## src/rtl/alu_arbiter.sv

```systemverilog
// alu_arbiter
//   Two-requester round-robin arbiter and sequencer for the shared ALU.
//   Each cycle it picks at most one valid request and steers that
//   requester's operands and control code to the ALU. The combinational ALU
//   result and flags are then captured into a one-deep response register
//   that supports backpressure. The block also holds the architectural NZCV
//   flags register, which only ADDS and SUBS update.
//
// Ports
//   clk                        rising-edge clock
//   reset                      asynchronous active-low reset
//   req0_*/req1_*              valid/ready request channels: a, b, ctrl payload
//   alu_a, alu_b, alu_ctrl     operands and control code driven to the ALU
//   alu_result, alu_n..alu_v   combinational ALU result and flag outputs
//   rsp_valid/rsp_ready        response handshake
//   rsp_id                     requester that issued the response
//   rsp_result, rsp_flags      registered result and {N,Z,C,V}
//   rsp_err                    set when the control code was illegal
//   flags                      architectural {N,Z,C,V} register
module alu_arbiter #(
    parameter int W = 64
) (
    input  logic         clk,
    input  logic         reset,
    input  logic         req0_valid,
    output logic         req0_ready,
    input  logic [W-1:0] req0_a,
    input  logic [W-1:0] req0_b,
    input  logic [3:0]   req0_ctrl,
    input  logic         req1_valid,
    output logic         req1_ready,
    input  logic [W-1:0] req1_a,
    input  logic [W-1:0] req1_b,
    input  logic [3:0]   req1_ctrl,
    output logic [W-1:0] alu_a,
    output logic [W-1:0] alu_b,
    output logic [3:0]   alu_ctrl,
    input  logic [W-1:0] alu_result,
    input  logic         alu_n,
    input  logic         alu_z,
    input  logic         alu_c,
    input  logic         alu_v,
    output logic         rsp_valid,
    input  logic         rsp_ready,
    output logic         rsp_id,
    output logic [W-1:0] rsp_result,
    output logic [3:0]   rsp_flags,
    output logic         rsp_err,
    output logic [3:0]   flags
);

    typedef enum logic {
        RSP_EMPTY = 1'b0,
        RSP_FULL  = 1'b1
    } rsp_state_t;

    rsp_state_t   state_reg, state_next;
    logic         last_grant_reg;
    logic         rsp_id_reg;
    logic [W-1:0] rsp_result_reg;
    logic [3:0]   rsp_flags_reg;
    logic         rsp_err_reg;
    logic [3:0]   flags_reg;

    logic         grant_valid;
    logic         grant_id;
    logic         can_accept;
    logic         accept;
    logic         illegal;
    logic         sets_flags;

    // Grant depends only on the valids and the round-robin pointer, never on
    // the payload, so ready cannot combinationally loop through the ALU.
    always_comb begin
        grant_valid = req0_valid | req1_valid;
        grant_id    = 1'b0;
        if (req0_valid && req1_valid) begin
            grant_id = ~last_grant_reg;
        end else if (req1_valid) begin
            grant_id = 1'b1;
        end
    end

    assign can_accept = (state_reg == RSP_EMPTY) | rsp_ready;
    assign accept     = grant_valid & can_accept;
    assign req0_ready = accept & ~grant_id;
    assign req1_ready = accept & grant_id;

    // With no grant grant_id is 0, so requester 0's payload is presented.
    assign alu_a    = grant_id ? req1_a    : req0_a;
    assign alu_b    = grant_id ? req1_b    : req0_b;
    assign alu_ctrl = grant_id ? req1_ctrl : req0_ctrl;

    always_comb begin
        illegal = 1'b1;
        case (alu_ctrl)
            4'b0000, 4'b0001, 4'b0010, 4'b0110,
            4'b0111, 4'b1010, 4'b1110: illegal = 1'b0;
            default:                   illegal = 1'b1;
        endcase
    end

    // Only ADDS and SUBS write the flags; illegal codes with bit 3 set must not.
    assign sets_flags = (alu_ctrl == 4'b1010) || (alu_ctrl == 4'b1110);

    // Response register occupancy
    always_ff @(posedge clk or negedge reset) begin
        if (!reset) begin
            state_reg <= RSP_EMPTY;
        end else begin
            state_reg <= state_next;
        end
    end

    always_comb begin
        state_next = state_reg;
        case (state_reg)
            RSP_EMPTY: begin
                if (accept) begin
                    state_next = RSP_FULL;
                end
            end
            RSP_FULL: begin
                // An accept while FULL implies rsp_ready: reload and stay FULL.
                if (rsp_ready && !accept) begin
                    state_next = RSP_EMPTY;
                end
            end
            default: state_next = RSP_EMPTY;
        endcase
    end

    // Response payload, round-robin pointer and architectural flags
    always_ff @(posedge clk or negedge reset) begin
        if (!reset) begin
            last_grant_reg <= 1'b1;
            rsp_id_reg     <= 1'b0;
            rsp_result_reg <= '0;
            rsp_flags_reg  <= 4'b0000;
            rsp_err_reg    <= 1'b0;
            flags_reg      <= 4'b0000;
        end else if (accept) begin
            last_grant_reg <= grant_id;
            rsp_id_reg     <= grant_id;
            rsp_result_reg <= alu_result;
            rsp_flags_reg  <= {alu_n, alu_z, alu_c, alu_v};
            rsp_err_reg    <= illegal;
            if (sets_flags) begin
                flags_reg <= {alu_n, alu_z, alu_c, alu_v};
            end
        end
    end

    assign rsp_valid  = (state_reg == RSP_FULL);
    assign rsp_id     = rsp_id_reg;
    assign rsp_result = rsp_result_reg;
    assign rsp_flags  = rsp_flags_reg;
    assign rsp_err    = rsp_err_reg;
    assign flags      = flags_reg;

endmodule

```

## config.mk

```make
export PLATFORM = ihp-sg13g2
export DESIGN_NAME = alu_arbiter
export DESIGN_NICKNAME = d
export VERILOG_FILES = /design/src/rtl/alu_arbiter.sv
export SDC_FILE = /design/constraint.sdc
export NUM_CORES = 1
export LEC_CHECK = 0
export BUFFER_PORTS_ARGS = -buffer_cell sg13g2_buf_2
export CORE_MARGIN = 20
export CORE_UTILIZATION = 38
export DETAILED_ROUTE_END_ITERATION = 8
export PLACE_DENSITY = 0.86
export SETUP_SLACK_MARGIN = 0.3
export SYNTH_ARGS = -nofsm -noshare
export SYNTH_HDL_FRONTEND = slang
export SYNTH_SLANG_ARGS = --single-unit
```

## constraint.sdc

```tcl
create_clock -name clk -period 1.4 [get_ports clk]
set_clock_uncertainty 0.2 [all_clocks]
set_input_delay 0.14 -clock clk [delete_from_list [all_inputs] [get_ports clk]]
set_output_delay 0.14 -clock clk [all_outputs]
set_load 0.005 [all_outputs]
```

## ihp-sg13g2_excerpts/config.mk

```make
# From ihp-sg13g2/config.mk (excerpt)
# The design's config.mk overrides what is set with ?=.
export DONT_USE_CELLS += \
sg13g2_lgcp_1 \
sg13g2_sighold \
sg13g2_slgcp_1 \
sg13g2_dfrbp_2
export MIN_ROUTING_LAYER    ?= Metal2
export MAX_ROUTING_LAYER    ?= Metal5
```

## ihp-sg13g2_excerpts/tech.lef

```lef
# From ihp-sg13g2/lef/sg13g2_tech.lef (excerpt)
LAYER Metal1
  TYPE ROUTING ;
  DIRECTION HORIZONTAL ;
  PITCH 0.42 ;
  WIDTH 0.16 ;
END Metal1
LAYER Metal2
  TYPE ROUTING ;
  DIRECTION VERTICAL ;
  PITCH 0.48 ;
  WIDTH 0.20 ;
END Metal2
LAYER Metal3
  TYPE ROUTING ;
  DIRECTION HORIZONTAL ;
  PITCH 0.42 ;
  WIDTH 0.20 ;
END Metal3
LAYER Metal4
  TYPE ROUTING ;
  DIRECTION VERTICAL ;
  PITCH 0.48 ;
  WIDTH 0.20 ;
END Metal4
LAYER Metal5
  TYPE ROUTING ;
  DIRECTION HORIZONTAL ;
  PITCH 0.42 ;
  WIDTH 0.20 ;
END Metal5
# From ihp-sg13g2/lef/sg13g2_stdcell.lef (excerpt)
SITE CoreSite
  CLASS CORE ;
  SIZE 0.48 BY 3.78 ;
END CoreSite
```

## ihp-sg13g2_excerpts/setRC.tcl

```tcl
# From ihp-sg13g2/setRC.tcl (excerpt)
# Resistance in kohm and capacitance in pF, per um of wire. Final timing uses extracted values instead.
set_layer_rc -layer Metal2 -resistance 2.53519E-03 -capacitance 1.69121E-04
set_layer_rc -layer Metal3 -resistance 1.54329E-03 -capacitance 1.82832E-04
set_layer_rc -layer Metal4 -resistance 6.31424E-04 -capacitance 1.66454E-04
set_layer_rc -layer Metal5 -resistance 6.84051E-04 -capacitance 8.57431E-05
set_wire_rc -signal -resistance 2.07259E-03 -capacitance 1.73072E-04
set_wire_rc -clock -resistance 2.48603E-03 -capacitance 1.44812E-04
```

## ihp-sg13g2_excerpts/cells.lib

```liberty
/* Excerpt of the cell library that the flow read, with its values unchanged. It holds, for a
   selection of cell families, the type with the most instances after synthesis of the first run.
   Some cells of the worst setup path after synthesis of the first run are included. Delay tables
   are given for some arcs of that path. The other tables are samples, cut to their first index
   points. Other cells, attributes and tables are omitted. */
/* ihp-sg13g2/lib/sg13g2_stdcell_typ_1p20V_25C.lib */
library (sg13g2_stdcell_typ_1p20V_25C) {
  delay_model : table_lookup;
  capacitive_load_unit (1,pf);
  leakage_power_unit : "1pW";
  time_unit : "1ns";
  voltage_unit : "1V";
  nom_temperature : 25;
  nom_voltage : 1.2;
  operating_conditions (sg13g2_stdcell_typ_1p20V_25C) {
    process : 1;
    temperature : 25;
    voltage : 1.2;
  }
  lu_table_template (TIMING_DELAY_7x7ds1) {
    variable_1 : input_net_transition;
    variable_2 : total_output_net_capacitance;
  }
  power_lut_template (passive_POWER_7x1ds1) {
    variable_1 : input_transition_time;
  }
  cell (sg13g2_a21oi_1) {
    area : 9.072;
    cell_leakage_power : 114.477;
    pin (Y) {
      direction : "output";
      function : "!((A1*A2)+B1)";
    }
    pin (A1) {
      direction : "input";
      capacitance : 0.00301392;
      rise_capacitance : 0.00298592;
      fall_capacitance : 0.00304192;
    }
    pin (A2) {
      direction : "input";
      capacitance : 0.00304949;
      rise_capacitance : 0.00309582;
      fall_capacitance : 0.00300316;
    }
    pin (B1) {
      direction : "input";
      capacitance : 0.00287829;
      rise_capacitance : 0.0029488;
      fall_capacitance : 0.00280779;
    }
  }
  cell (sg13g2_buf_4) {
    area : 14.5152;
    cell_leakage_power : 337.354;
    pin (X) {
      direction : "output";
      function : "A";
    }
    pin (A) {
      direction : "input";
      capacitance : 0.00370215;
      rise_capacitance : 0.0038592;
      fall_capacitance : 0.00354511;
    }
  }
  cell (sg13g2_buf_8) {
    area : 23.5872;
    pin (X) {
      direction : "output";
      function : "A";
      timing () {
        related_pin : "A";
        timing_sense : positive_unate;
        timing_type : combinational;
        cell_rise (TIMING_DELAY_7x7ds1) {
          index_1 ("0.0186, 0.0966, 0.174, 0.3294, 0.6408, 1.263, 2.5074");
          index_2 ("0.001, 0.1872, 0.312, 0.5184, 0.864, 1.44, 2.4");
          values ( \
            "0.0558704, 0.128711, 0.172578, 0.244419, 0.365035, 0.565099, 0.898737", \
            "0.0936785, 0.167695, 0.211413, 0.283443, 0.403843, 0.604508, 0.938082", \
            "0.118276, 0.194256, 0.23788, 0.309986, 0.430223, 0.630608, 0.964049", \
            "0.153844, 0.234287, 0.277558, 0.348997, 0.468887, 0.668695, 1.00243", \
            "0.202884, 0.292883, 0.335451, 0.406911, 0.526009, 0.725633, 1.05896", \
            "0.269509, 0.377137, 0.419155, 0.489546, 0.608051, 0.806617, 1.13888", \
            "0.359444, 0.487487, 0.536873, 0.606497, 0.725066, 0.923544, 1.25452" \
          );
        }
      }
    }
    pin (A) {
      direction : "input";
      capacitance : 0.00856578;
      rise_capacitance : 0.00870885;
      fall_capacitance : 0.00842272;
    }
  }
  cell (sg13g2_dfrbpq_1) {
    area : 48.9888;
    cell_leakage_power : 510.516;
    pin (Q) {
      direction : "output";
      function : "IQ";
      timing () {
        related_pin : "CLK";
        timing_sense : non_unate;
        timing_type : rising_edge;
        cell_fall (TIMING_DELAY_7x7ds1) {
          index_1 ("0.0186, 0.0966, 0.174, 0.3294, 0.6408, 1.263, 2.5074");
          index_2 ("0.001, 0.0234, 0.039, 0.0648, 0.108, 0.18, 0.3");
          values ( \
            "0.154285, 0.209118, 0.243731, 0.300859, 0.396453, 0.555453, 0.820278", \
            "0.191894, 0.246853, 0.281603, 0.338701, 0.434144, 0.593605, 0.857955", \
            "0.217177, 0.272107, 0.306819, 0.363899, 0.459339, 0.618299, 0.883161", \
            "0.253708, 0.308658, 0.343414, 0.400468, 0.495945, 0.654813, 0.919667", \
            "0.304544, 0.359502, 0.394272, 0.451322, 0.546755, 0.705678, 0.97054", \
            "0.373717, 0.428682, 0.463415, 0.520528, 0.615938, 0.774976, 1.03977", \
            "0.460282, 0.51517, 0.549932, 0.607023, 0.702482, 0.861511, 1.12629" \
          );
        }
      }
    }
    pin (CLK) {
      direction : "input";
      capacitance : 0.00276968;
      rise_capacitance : 0.00296935;
      fall_capacitance : 0.00253673;
      internal_power () {
        rise_power (passive_POWER_7x1ds1) {
          index_1 ("0.0186, 0.0966");
          values ( \
            "0.0110468, 0.0106605" \
          );
        }
      }
    }
    pin (D) {
      direction : "input";
      capacitance : 0.00141962;
      rise_capacitance : 0.00140953;
      fall_capacitance : 0.00142972;
    }
    pin (RESET_B) {
      direction : "input";
      capacitance : 0.00508666;
      rise_capacitance : 0.00509659;
      fall_capacitance : 0.00507838;
    }
    ff (IQ,IQN) {
      clear : "RESET_B'";
      clocked_on : "CLK";
      next_state : "D";
    }
  }
  cell (sg13g2_mux2_1) {
    area : 18.144;
    cell_leakage_power : 246.339;
    pin (X) {
      direction : "output";
      function : "(!S*A0)+(S*A1)";
    }
    pin (A0) {
      direction : "input";
      capacitance : 0.00278055;
      rise_capacitance : 0.00282301;
      fall_capacitance : 0.00273808;
    }
    pin (A1) {
      direction : "input";
      capacitance : 0.00288461;
      rise_capacitance : 0.0029269;
      fall_capacitance : 0.00284232;
    }
    pin (S) {
      direction : "input";
      capacitance : 0.00505031;
      rise_capacitance : 0.00509659;
      fall_capacitance : 0.00500403;
    }
  }
  cell (sg13g2_nand2b_2) {
    area : 14.5152;
    pin (Y) {
      direction : "output";
      function : "!(!A_N*B)";
      timing () {
        related_pin : "A_N";
        timing_sense : positive_unate;
        timing_type : combinational;
        cell_fall (TIMING_DELAY_7x7ds1) {
          index_1 ("0.0186, 0.0966, 0.174, 0.3294, 0.6408, 1.263, 2.5074");
          index_2 ("0.001, 0.0468, 0.078, 0.1296, 0.216, 0.36, 0.6");
          values ( \
            "0.0842136, 0.188233, 0.254974, 0.364938, 0.548765, 0.855287, 1.36588", \
            "0.122387, 0.226631, 0.293458, 0.40356, 0.587554, 0.894106, 1.40512", \
            "0.148539, 0.254066, 0.320917, 0.431082, 0.615266, 0.92166, 1.43262", \
            "0.18721, 0.295218, 0.362141, 0.472347, 0.656424, 0.963047, 1.47398", \
            "0.240283, 0.354225, 0.421262, 0.53126, 0.715459, 1.02227, 1.53309", \
            "0.305728, 0.43165, 0.497936, 0.608675, 0.79228, 1.09934, 1.60973", \
            "0.386684, 0.53154, 0.601177, 0.71073, 0.894434, 1.20021, 1.71059" \
          );
        }
      }
    }
    pin (A_N) {
      direction : "input";
      capacitance : 0.00219968;
      rise_capacitance : 0.00223209;
      fall_capacitance : 0.00216728;
    }
    pin (B) {
      direction : "input";
      capacitance : 0.00561566;
      rise_capacitance : 0.00570838;
      fall_capacitance : 0.00552294;
    }
  }
  cell (sg13g2_o21ai_1) {
    area : 9.072;
    cell_leakage_power : 126.64;
    pin (Y) {
      direction : "output";
      function : "!((A1+A2)*B1)";
    }
    pin (A1) {
      direction : "input";
      capacitance : 0.00337155;
      rise_capacitance : 0.00346418;
      fall_capacitance : 0.00327892;
    }
    pin (A2) {
      direction : "input";
      capacitance : 0.0033406;
      rise_capacitance : 0.00352754;
      fall_capacitance : 0.00315366;
    }
    pin (B1) {
      direction : "input";
      capacitance : 0.00320963;
      rise_capacitance : 0.00329962;
      fall_capacitance : 0.00311964;
    }
  }
}
```

Cells and area after synthesis of the first run, for the excerpt's cell types
{"cell_type": "mux2_1", "n": 205, "total_area_um2": 3719.5}
{"cell_type": "dfrbpq_1", "n": 76, "total_area_um2": 3723.1}
{"cell_type": "buf_4", "n": 15, "total_area_um2": 217.7}
{"cell_type": "buf_8", "n": 6, "total_area_um2": 141.5}
{"cell_type": "o21ai_1", "n": 4, "total_area_um2": 36.3}
{"cell_type": "a21oi_1", "n": 3, "total_area_um2": 27.2}
{"cell_type": "nand2b_2", "n": 1, "total_area_um2": 14.5}
{"cell_type": "types not in the excerpt (11)", "n": 19, "total_area_um2": 186.9}
{"cell_type": "all cells", "n": 329, "total_area_um2": 8066.8}

Slew, load and delay along the worst setup path after synthesis of the first run
OpenSTA, ideal clock, no wires.
{"block": "synth_path_start", "kind": "register to output", "launch_clk_at_ns": 0.0000}
{"cell_type": "dfrbpq_1", "pins": "CLK to Q", "edges": "rise to fall", "in_slew_ns": 0.0000, "output_load_pF": 0.0049, "cell_delay_ns": 0.1548, "t_out_ns": 0.1548}
{"cell_type": "nand2b_2", "pins": "A_N to Y", "edges": "fall to fall", "in_slew_ns": 0.0257, "output_load_pF": 0.0083, "cell_delay_ns": 0.1043, "t_out_ns": 0.2591}
{"cell_type": "nand2_1", "pins": "B to Y", "edges": "fall to rise", "in_slew_ns": 0.0408, "output_load_pF": 0.0039, "cell_delay_ns": 0.0426, "t_out_ns": 0.3017}
{"cell_type": "buf_4", "pins": "A to X", "edges": "rise to rise", "in_slew_ns": 0.0334, "output_load_pF": 0.0396, "cell_delay_ns": 0.1104, "t_out_ns": 0.4121}
{"cell_type": "buf_8", "pins": "A to X", "edges": "rise to rise", "in_slew_ns": 0.0562, "output_load_pF": 0.0644, "cell_delay_ns": 0.0991, "t_out_ns": 0.5112}
{"cell_type": "buf_8", "pins": "A to X", "edges": "rise to rise", "in_slew_ns": 0.0464, "output_load_pF": 0.0510, "cell_delay_ns": 0.0890, "t_out_ns": 0.6001}
{"cell_type": "mux2_1", "pins": "S to X", "edges": "rise to fall", "in_slew_ns": 0.0396, "output_load_pF": 0.0050, "cell_delay_ns": 0.1594, "t_out_ns": 0.7595}
{"block": "synth_capture", "arrival_time_ns": 0.7595, "required_time_ns": 1.0600, "setup_slack_ns": 0.3005}

==> results.md, run 1 <==
- Top routing layer in use: Metal5
- Number of failing hold endpoints at the final stage: 0
- Commonest non-fill, non-tap cell in the layout: sg13g2_buf_2
- Synthesized instance count: about 330
- Die width: 186 um
- Pin slew with the least headroom to its limit: ~0.23 ns
- CP Data Arrival Time: 1.18 ns
- Setup slack of the critical path after layout: -0.124 ns
- Number of flip-flops under the largest register name: between 60 and 70
- Maximum root-to-sink buffer count: 2
- Deepest level of the CTS H-tree: 4
- Global-route congestion overflow total: 0
- Slowest library cell on the worst path: sg13g2_dfrbpq_2
- Sequential share of the synthesized area: a little under half
- WP data required: 1.06 ns
- Largest driver fanout on the critical path: 8
- Class of the most critical hold timing path: input port to register
- Root cell of the clock tree: sg13g2_buf_8
- Type of the setup path with the least slack: register to output port
- Proportion of layout cells with a drive suffix above 1: 61.2%
- Most frequent cells in the layout: sg13g2_buf_2 (554), sg13g2_mux2_1 (205), sg13g2_dfrbpq_1 (74)
- Buffering stage count on the worst path with inverters included: 4
- Synthesized area per cell: between 20 and 25 sq um
- P&R area growth vs syn: 105%
- First-pass GRT wire length: between 50 and 60 mm
- Worst-Skew Late Latency: 0.28 ns
- Violated checks: fanout limit, setup timing
- Via count of the first global-routing pass: 6043
- Maximum resistive drop on vdd: about 7600 uV
- Diodes inserted: 0
- Maxcap violations: 0
- Clock tree sinks: 76
- Wire length on Metal2: 23.3 mm
- Pwr Density: about 490 nW/um^2
- Placed wire-length estimate: 34.0 mm
- Routed Wire Length: 45.4 mm
- Amount of wire on Metal4 after detailed routing: around 3.3 mm
- Cell row count: 37
- Number of DRC violations after detailed routing: 0
- I/O Pins: roughly 550
- Number of antenna violations at the first check in global routing: 0
- Fin. max-slew vios: 0
- Starting density of the core: about two fifths
- Setup repair after global routing missed its margin: true
- Chain of cells forming the critical path: nand2b_2 > nand2_2 > buf_8 > buf_16 > buf_16 > mux2_1 > buf_2
- Fin crit share: 109%
- Via density per instance: around 5.7
- Metal3 Wirelength: 18.4 mm
- Crit-path max cell delay: 0.18 ns
- Kind of end point of the critical path: output port
- TritonCTS clock tree: built
- Post-synthesis sequential element count: 76
- Number of instances in the placed design: roughly 910
- Top achievable clock speed: 656 MHz
- Layout Cells excl Fill: a little over 1000
- Outcome: complete, but fails checks
- Total negative setup slack: -11.38 ns
- Final-stage net count: approximately 1400
- Final setup fails: around 130
- Number of tapcells: 0
- Synthesized netlist net count: between 600 and 700
- Detailed Routing Iterations Pass 1: 6
- Number of distinct library cells after synthesis: 18
- Synth Cell Area: about 8000 sq um
- GP Congestion: approximately 0.8
- Die footprint: 34500 sq um
- Worst rel slew slack: around nine tenths
- Port bufs: between 500 and 600
- Vertical die dimension: ~190 um
- Most used cell along the critical path: sg13g2_buf_16
- Count of nets left with antenna violations after detail routing: 0
- Max-fanout violation count: 1
- Clock transition at the registers of the reported paths: approximately 0.030 ns
- Placeable core area: around 20000 sq um
- Hold slack final: roughly 0.022 ns
- YS warnings: 1
- Setup crit start kind: register
- Total via count after detailed routing: ~6000
- WL per Instance: roughly 44 um
- Final period demand of the worst path: roughly 1.5 ns
- Top delay family on crit path: buffers and inverters
- Maximum number of pins on one net before global-route repair: 17
- Total GRT Usage: 16.5%
- Leakage dissipation: 460 nW
- CTS buffer count: 17
- Initial DRC Count: about 420
-- final timing paths --
| check | to | slack (ns) | start | cells past startpoint |
|---|---|---|---|---|
| max | alu_a[43] | -0.12 | last_grant_reg$_DFFE_PN1P_ | 7 |
| min | rsp_err$_DFFE_PN0P_ | 0.02 | req1_ctrl[1] | 5 |
| max reg2reg | last_grant_reg$_DFFE_PN1P_ | 0.14 | last_grant_reg$_DFFE_PN1P_ | 9 |
| min reg2reg | rsp_err$_DFFE_PN0P_ | 0.11 | rsp_err$_DFFE_PN0P_ | 2 |
| max in group asynchronous | rsp_result[19]$_DFFE_PN0P_ | 0.33 | reset | 4 |
| min in group asynchronous | rsp_flags[0]$_DFFE_PN0P_ | 0.29 | reset | 2 |
-- cell usage after synthesis --
library cell       n  area [sq um]
sg13g2_nand2b_2    1          14.5
sg13g2_nand2b_1    3          27.2
sg13g2_xor2_1      2          29.0
sg13g2_inv_1       1          5.44
sg13g2_nand3b_1    1          12.7
sg13g2_o21ai_1     4          36.3
sg13g2_a21o_1      2          25.4
sg13g2_nand2_1     2          14.5
sg13g2_nor2_1      3          21.8
sg13g2_and2_1      1          9.07
sg13g2_mux2_1    205          3720
sg13g2_buf_2       2          18.1
sg13g2_and4_1      1          14.5
sg13g2_buf_4      15           218
sg13g2_buf_8       6           142
sg13g2_nor2b_1     1          9.07
sg13g2_dfrbpq_1   76          3720
sg13g2_a21oi_1     3          27.2
-- cells by family after synthesis --
| logic type | share of synthesized area [%] |
|---|---|
| multiplexers | 46.1 |
| flip-flops | 46.2 |
| buffers and inverters | 4.75 |
| AND/OR/NAND/NOR | 1.53 |
| AO/OA/AOI/OAI | 1.10 |
| XOR/XNOR | 0.360 |
-- tightest hold or removal path, delay by kind of cell --
kind,cells,cell delay (ns)
buffers and inverters,1,0.08
AO/OA/AOI/OAI,2,0.10
AND/OR/NAND/NOR,1,0.06
multiplexers,1,0.10
-- metrics by stage --
stage	util (%)	setup slack [ns]	area, sq um	total power (W)
floorplan	-	0.300	8070	0.00410
global placement	65.1	0.0765	13200	0.00511
detailed placement	65.1	0.0717	13200	0.00515
CTS	78.1	-0.127	15900	0.00790
global route	81.1	-0.189	16500	0.00838
finish	81.1	-0.124	16500	0.00815
-- layout make-up --
class                           instances  area (sq um)
Sequential cell                        76          3730
Inverter                                1          5.44
Multi-Input combinational cell        229          3980
Fill cell                             678          3840
Clock buffer                           17           749
Clock inverter                          4          21.8
Timing Repair Buffer                  699          8020
-- power by group --
part           switching (W)  internal [W]
Clock               0.000744       0.00172
Sequential          0.000132       0.00328
Combinational       0.000810       0.00146
-- layer usage --
metal	vias to the layer above	global-route usage (%)
Metal5	-	0.629
Metal4	28	2.80
Metal3	302	24.1
Metal2	2888	40.8
Metal1	2667	-
-- what timing repair did --
| item | CTS | global route |
|---|---|---|
| hold buffers | 73 | 0 |
| hold endpoints to repair | 80 | 0 |
| resized for setup | 65 | 43 |
| setup endpoints to repair | 199 | 167 |
| setup buffers | 11 | 12 |
| pin swaps | 2 | 1 |
Note: power is estimated with default switching activity, not from simulation.
==> run 2, diff against run 1 <==
Settings changed: SKIP_LAST_GASP set to 1, TNS_END_PERCENT set to 30.
==> results.md, run 2 (same netlist as run 1, synthesis figures left out) <==
- CTS buffer count: 17 (unchanged)
- Number of DRC violations after detailed routing: 0 (unchanged)
- FF+latch area: 3720 sq um (about the same)
- Fin crit share: 109% (about the same)
- CP Data Arrival Time: 1.18 ns (about the same)
- Final setup fails: 130 (-2.3%)
- Pin slew with the least headroom to its limit: 0.366 ns (+0.139 ns)
- Most used cell along the critical path: sg13g2_buf_1
- Worst reg2reg setup slack: 0.02 ns (-0.12 ns)
- Maxcap violations: 0 (unchanged)
- Total via count after detailed routing: 5868 (-0.29%)
- GP Congestion: 0.786 (unchanged)
- Number of antenna violations at the first check in global routing: 0 (unchanged)
- Setup crit start kind: register
- Top achievable clock speed: 656 MHz (about the same)
- Final-stage net count: 1351 (-0.73%)
- I/O Pins: 546 (unchanged)
- Pwr Density: 507 nW/um^2 (+2.7%)
- Fillers: 743 (+9.6%)
- Slowest library cell on the worst path: sg13g2_dfrbpq_1
- Worst-Skew Late Latency: 0.29 ns (about the same)
- Detailed Routing Iterations Pass 1: 5 (-1)
- Outcome: complete, but fails checks
- Footprint of the multi-input gates: 3960 sq um (-0.27%)
- Worst rel slew slack: 85.4% (-5.5 points)
- Vertical die dimension: 186 um (unchanged)
- First-pass GRT wire length: 58.3 mm (-0.15%)
- Kind of end point of the critical path: output port
- R2R Path End: flags[0]$_DFFE_PN0P_
- Routed Wire Length: 44.5 mm (-2.1%)
- P&R area growth vs syn: 96.0%
- Total GRT Usage: 16.5% (about the same)
- Root cell of the clock tree: sg13g2_buf_8
- Violated checks: fanout limit, setup timing
- Worst setup path endpoint: alu_b[1]
- Cell row count: 37 (unchanged)
- Launching element of the worst setup path: last_grant_reg$_DFFE_PN1P_
- Standard cell area after detailed placement: 13200 sq um (unchanged)
- Global-route congestion overflow total: 0 (unchanged)
- Proportion of layout cells with a drive suffix above 1: 59.8% (-1.4 points)
- Startpoint of the lowest-slack register-to-register path: last_grant_reg$_DFFE_PN1P_
- Die footprint: 34500 sq um (unchanged)
- Crit-path max cell delay: 0.18 ns (about the same)
- Class of the most critical hold timing path: input port to register
- Maximum number of pins on one net before global-route repair: 17 (unchanged)
- Count of nets left with antenna violations after detail routing: 0 (unchanged)
- Die width: 186 um (unchanged)
- Most frequent cells in the layout: sg13g2_buf_2 (562), sg13g2_mux2_1 (205), sg13g2_dfrbpq_1 (76)
- Number of failing hold endpoints at the final stage: 0 (unchanged)
- Placeable core area: 20300 sq um (unchanged)
- Maximum resistive drop on vdd: 10800 uV (+43%)
- WL per Instance: 43.8 um (-1.1%)
- Setup slack of the critical path after layout: -0.123 ns (+0.000315 ns)
- Number of flip-flops under the largest register name: 64 (unchanged)
- Final period demand of the worst path: 1.52 ns (-0.000315 ns)
- Via density per instance: 5.78 (+0.69%)
- Largest driver fanout on the critical path: 6 (-2)
- Chain of cells forming the critical path: nand2b_2 > nand2_2 > buf_8 > buf_1 > buf_1 > mux2_1 > buf_2
- Initial DRC Count: 366 (-13%)
- Reg2Reg Depth: 6 (-3)
- Diodes inserted: 0 (unchanged)
- Max-fanout violation count: 1 (unchanged)
- Maximum root-to-sink buffer count: 2 (unchanged)
- Worst slack at placement: 0.0717 ns (unchanged)
- Port bufs: 545 (unchanged)
- Type of the setup path with the least slack: register to output port
- WP data required: 1.06 ns (about the same)
- Commonest non-fill, non-tap cell in the layout: sg13g2_buf_2
- Fin. max-slew vios: 0 (unchanged)
- Placed wire-length estimate: 34.0 mm (unchanged)
- Clock tree sinks: 76 (unchanged)
- Setup repair after global routing missed its margin: true
- TritonCTS clock tree: built
- Number of tapcells: 0 (unchanged)
- Deepest level of the CTS H-tree: 4 (unchanged)
- Via count of the first global-routing pass: 5930 (-1.9%)
- Post-route design area: 15800 sq um (-4.2%)
- Clock transition at the registers of the reported paths: 0.03 ns (about the same)
- Starting density of the core: 39.7% (unchanged)
- Leakage dissipation: 479 nW (+4.1%)
run 2: changes by cell type in the layout (fill, tap and decap cells not counted):
cell | before | now
sg13g2_a21oi_2 | 1 | 0
sg13g2_and2_1 | 0 | 1
sg13g2_buf_8 | 24 | 12
sg13g2_buf_16 | 39 | 28
sg13g2_nor2_2 | 1 | 0
sg13g2_dfrbpq_2 | 2 | 0
sg13g2_a21oi_1 | 2 | 3
sg13g2_buf_1 | 22 | 27
sg13g2_and2_2 | 1 | 0
sg13g2_nor2_1 | 2 | 3
sg13g2_dfrbpq_1 | 74 | 76
sg13g2_buf_2 | 554 | 562
run 2: how the worst min path moves through the flow:
stage / slack (ns) / startpoint / endpoint / cells after the start
2_1_floorplan: 0.04 / reset / flags[0]$_DFFE_PN0P_ / 0
3_3_place_gp: 0.1 / last_grant_reg$_DFFE_PN1P_ / last_grant_reg$_DFFE_PN1P_ / 1
3_5_place_dp: 0.10 / rsp_err$_DFFE_PN0P_ / rsp_err$_DFFE_PN0P_ / 2
4_1_cts: 0.003 / req1_ctrl[1] / rsp_err$_DFFE_PN0P_ / 5
5_1_grt: 0.01 / req0_ctrl[0] / rsp_err$_DFFE_PN0P_ / 5
6_report: 0.01 / req1_ctrl[1] / rsp_err$_DFFE_PN0P_ / 5
run 2: stage by stage:
| step | std cells | hold slack (ns) | util [%] | TNS (ns) | total power, W |
|---|---|---|---|---|---|
| 6_report | 1016 | 0.0117 | 77.7 | -10.37 | 0.00802 |
| 3_3_place_gp | 909 | 0.0957 | 65.1 | 0 | 0.00511 |
| 3_5_place_dp | 909 | 0.100 | 65.1 | 0 | 0.00515 |
| 5_1_grt | 1016 | 0.0148 | 77.7 | -20.30 | 0.00823 |
| 4_1_cts | 1009 | 0.00332 | 76.6 | -11.69 | 0.00783 |
| 2_1_floorplan | 329 | 0.0370 | - | 0 | 0.00410 |
run 2: power by group:
group,switching [W],total [W],internal [W]
sequential,0.000128,0.00341,0.00328
combinational,0.000773,0.00210,0.00133
clock,0.000796,0.00251,0.00172
run 2: metal layers:
metal | vias up | routed length, um | global-route usage [%]
Metal1 | 2643 | - | -
Metal5 | - | 434 | 0.629
Metal3 | 298 | 18400 | 24.1
Metal2 | 2905 | 23000 | 41.4
Metal4 | 22 | 2640 | 2.17
run 2: layout make-up:
| class | count | area share (%) |
|---|---|---|
| Clock buffer | 17 | 4.74 |
| Clock inverter | 4 | 0.138 |
| Inverter | 1 | 0.0344 |
| Multi-Input combinational cell | 229 | 25.1 |
| Sequential cell | 76 | 23.5 |
| Timing Repair Buffer | 689 | 46.5 |
run 2: critical path, delay by kind of cell (launching register included):
kind,cells,cell delay [ns]
and+or+nand+nor,2,0.17
muxes,1,0.17
DFF,1,0.18
buffers and inverters,4,0.36
run 2: what timing repair did:
item                       in CTS  in global routing
setup endpoints to repair     199                221
gates cloned                    0                  0
pin swaps                       0                  1
hold endpoints to repair       80                  0
setup buffers                   6                  7
gates resized for setup        34                 14
hold buffers                   73                  0
==> run 3, diff against run 2 <==
Settings changed: BUFFER_PORTS_ARGS -buffer_cell sg13g2_buf_2 to -buffer_cell sg13g2_buf_4.
==> results.md, run 3 (same netlist as run 1, synthesis figures left out) <==
- Commonest non-fill, non-tap cell in the layout: sg13g2_buf_4
- Final setup fails: 134 (+3.1%)
- Number of failing hold endpoints at the final stage: 0 (unchanged)
- Final period demand of the worst path: 1.62 ns (+0.0962 ns)
- P&R area growth vs syn: 134%
- Cell row count: 37 (unchanged)
- Detailed Routing Iterations Pass 1: 5 (unchanged)
- Proportion of layout cells with a drive suffix above 1: 59.7% (-0.10 points)
- Maximum resistive drop on vdd: 8100 uV (-25%)
- Startpoint of the lowest-slack register-to-register path: last_grant_reg$_DFFE_PN1P_
- CP Data Arrival Time: 1.28 ns (+0.10 ns)
- GP Congestion: 0.763 (-2.8%)
- First-pass GRT wire length: 66.2 mm (+14%)
- Setup repair after global routing missed its margin: true
- Placed wire-length estimate: 38.2 mm (+12%)
- Global-route congestion overflow total: 0 (unchanged)
- Initial DRC Count: 561 (+53%)
- Clock transition at the registers of the reported paths: 0.03 ns (about the same)
- Pin slew with the least headroom to its limit: 0.348 ns (-0.0175 ns)
- Root cell of the clock tree: sg13g2_buf_8
- Fin crit share: 116% (+6.9 points)
- Largest driver fanout on the critical path: 8 (+2)
- Routed Wire Length: 54.4 mm (+22%)
- Total via count after detailed routing: 6305 (+7.4%)
- Final-stage net count: 1346 (-0.37%)
- Worst rel slew slack: 86.1% (+0.70 points)
- Worst-Skew Late Latency: 0.29 ns (about the same)
- Chain of cells forming the critical path: nand2b_2 > nand2_2 > buf_8 > buf_16 > buf_16 > mux2_1 > buf_8
- Crit-path max cell delay: 0.19 ns (about the same)
- Footprint of the multi-input gates: 3970 sq um (+0.23%)
- Total power: 0.00876 W (+9.2%)
- Number of flip-flops under the largest register name: 64 (unchanged)
- Setup crit start kind: register
- Total GRT Usage: 19.0% (+2.5 points)
- TritonCTS clock tree: built
- Via density per instance: 6.24 (+8.0%)
- Port bufs: 545 (unchanged)
- Top achievable clock speed: 617 MHz (-5.9%)
- Deepest level of the CTS H-tree: 4 (unchanged)
- Number of antenna violations at the first check in global routing: 0 (unchanged)
- Starting density of the core: 39.7% (unchanged)
- Fin. max-slew vios: 0 (unchanged)
- Outcome: complete, but fails checks
- Placeable core area: 20300 sq um (unchanged)
- Die footprint: 34500 sq um (unchanged)
- Max-fanout violation count: 1 (unchanged)
- Setup slack of the critical path after layout: -0.219 ns (-0.0962 ns)
- Maximum root-to-sink buffer count: 2 (unchanged)
- R2R Path End: flags[1]$_DFFE_PN0P_
- WL per Instance: 53.8 um (+23%)
- Clock tree sinks: 76 (unchanged)
- Worst reg2reg setup slack: 0 ns (-0.02 ns)
- Type of the setup path with the least slack: register to output port
- WP data required: 1.06 ns (about the same)
- Leakage dissipation: 407 nW (-15%)
- Worst slack at placement: -0.150 ns (-0.221 ns)
- Count of nets left with antenna violations after detail routing: 0 (unchanged)
- Maximum number of pins on one net before global-route repair: 17 (unchanged)
- CTS buffer count: 17 (unchanged)
- Launching element of the worst setup path: last_grant_reg$_DFFE_PN1P_
- Reg2Reg Depth: 5 (-1)
- Pwr Density: 465 nW/um^2 (-8.4%)
- Worst setup path endpoint: alu_a[12]
- Total negative setup slack: -20.00 ns (-9.63 ns)
- Worst hold path stage count: 3 (-2)
- Number of DRC violations after detailed routing: 0 (unchanged)
- Fillers: 374 (-50%)
- Via count of the first global-routing pass: 6297 (+6.2%)
- Number of tapcells: 0 (unchanged)
- Maxcap violations: 0 (unchanged)
- Core utilization of the finished layout: 92.7% (+15 points)
- I/O Pins: 546 (unchanged)
- Diodes inserted: 0 (unchanged)
- FF+latch area: 3720 sq um (unchanged)
- Vertical die dimension: 186 um (unchanged)
- Die width: 186 um (unchanged)
- Most frequent cells in the layout: sg13g2_buf_4 (529), sg13g2_mux2_1 (203), sg13g2_dfrbpq_1 (76)
- Class of the most critical hold timing path: input port to register
- Hold slack final: 0.0388 ns (+0.0271 ns)
- Slowest library cell on the worst path: sg13g2_dfrbpq_1
- Kind of end point of the critical path: output port
- Violated checks: fanout limit, setup timing
==> run 3: per-layer routing <==
layer	wire, um	global-route usage [%]	share of wire [%]
Metal2	28500	48.8	52
Metal4	3730	1.77	6.9
Metal3	21900	27.6	40
Metal5	306	0.413	0.56
==> run 3: critical path, delay by kind of cell (launching register included) <==
kind	cells	cell delay, ns
DFF	1	0.19
buffers and inverters	4	0.39
muxes	1	0.18
and+or+nand+nor	2	0.22
==> run 3: where the power goes <==
group	switching (W)	total [W]	internal [W]
registers	0.000174	0.00345	0.00328
clock network	0.000836	0.00255	0.00172
logic	0.000918	0.00275	0.00183
==> run 3: what timing repair did <==
action                                  4_1_cts  5_1_grt
hold buffers                                 74        0
setup buffers                                 4        3
endpoints found under the hold margin        81        0
endpoints found under the setup margin      207      240
gates resized for setup                      61       28
pin swaps                                     1        0
==> run 3: how the worst min path moves through the flow <==
stage                               start                         end  slack, ns
6_report                       req1_valid          rsp_id$_DFFE_PN0P_       0.04
3_3_place_gp   last_grant_reg$_DFFE_PN1P_  last_grant_reg$_DFFE_PN1P_        0.1
2_1_floorplan                       reset        flags[0]$_DFFE_PN0P_       0.04
5_1_grt                        req1_valid          rsp_id$_DFFE_PN0P_       0.06
3_5_place_dp          rsp_err$_DFFE_PN0P_         rsp_err$_DFFE_PN0P_       0.10
4_1_cts                        req1_valid          rsp_id$_DFFE_PN0P_     -0.004
==> run 3: metrics by stage <==
stage                     area, sq um  cells
final                           18800   1011
after CTS                       18500   1008
after detailed placement        16100    909
after global placement          16100    908
after global routing            18800   1011
after floorplan                  8070    329
==> run 3: cell type report <==
cell class | count | share of cell area [%]
multi-input cells | 229 | 21.1
clock inverters | 4 | 0.116
repair buffers | 684 | 55.0
clock buffers | 17 | 3.98
inverters | 1 | 0.0289
flip-flops and latches | 76 | 19.8
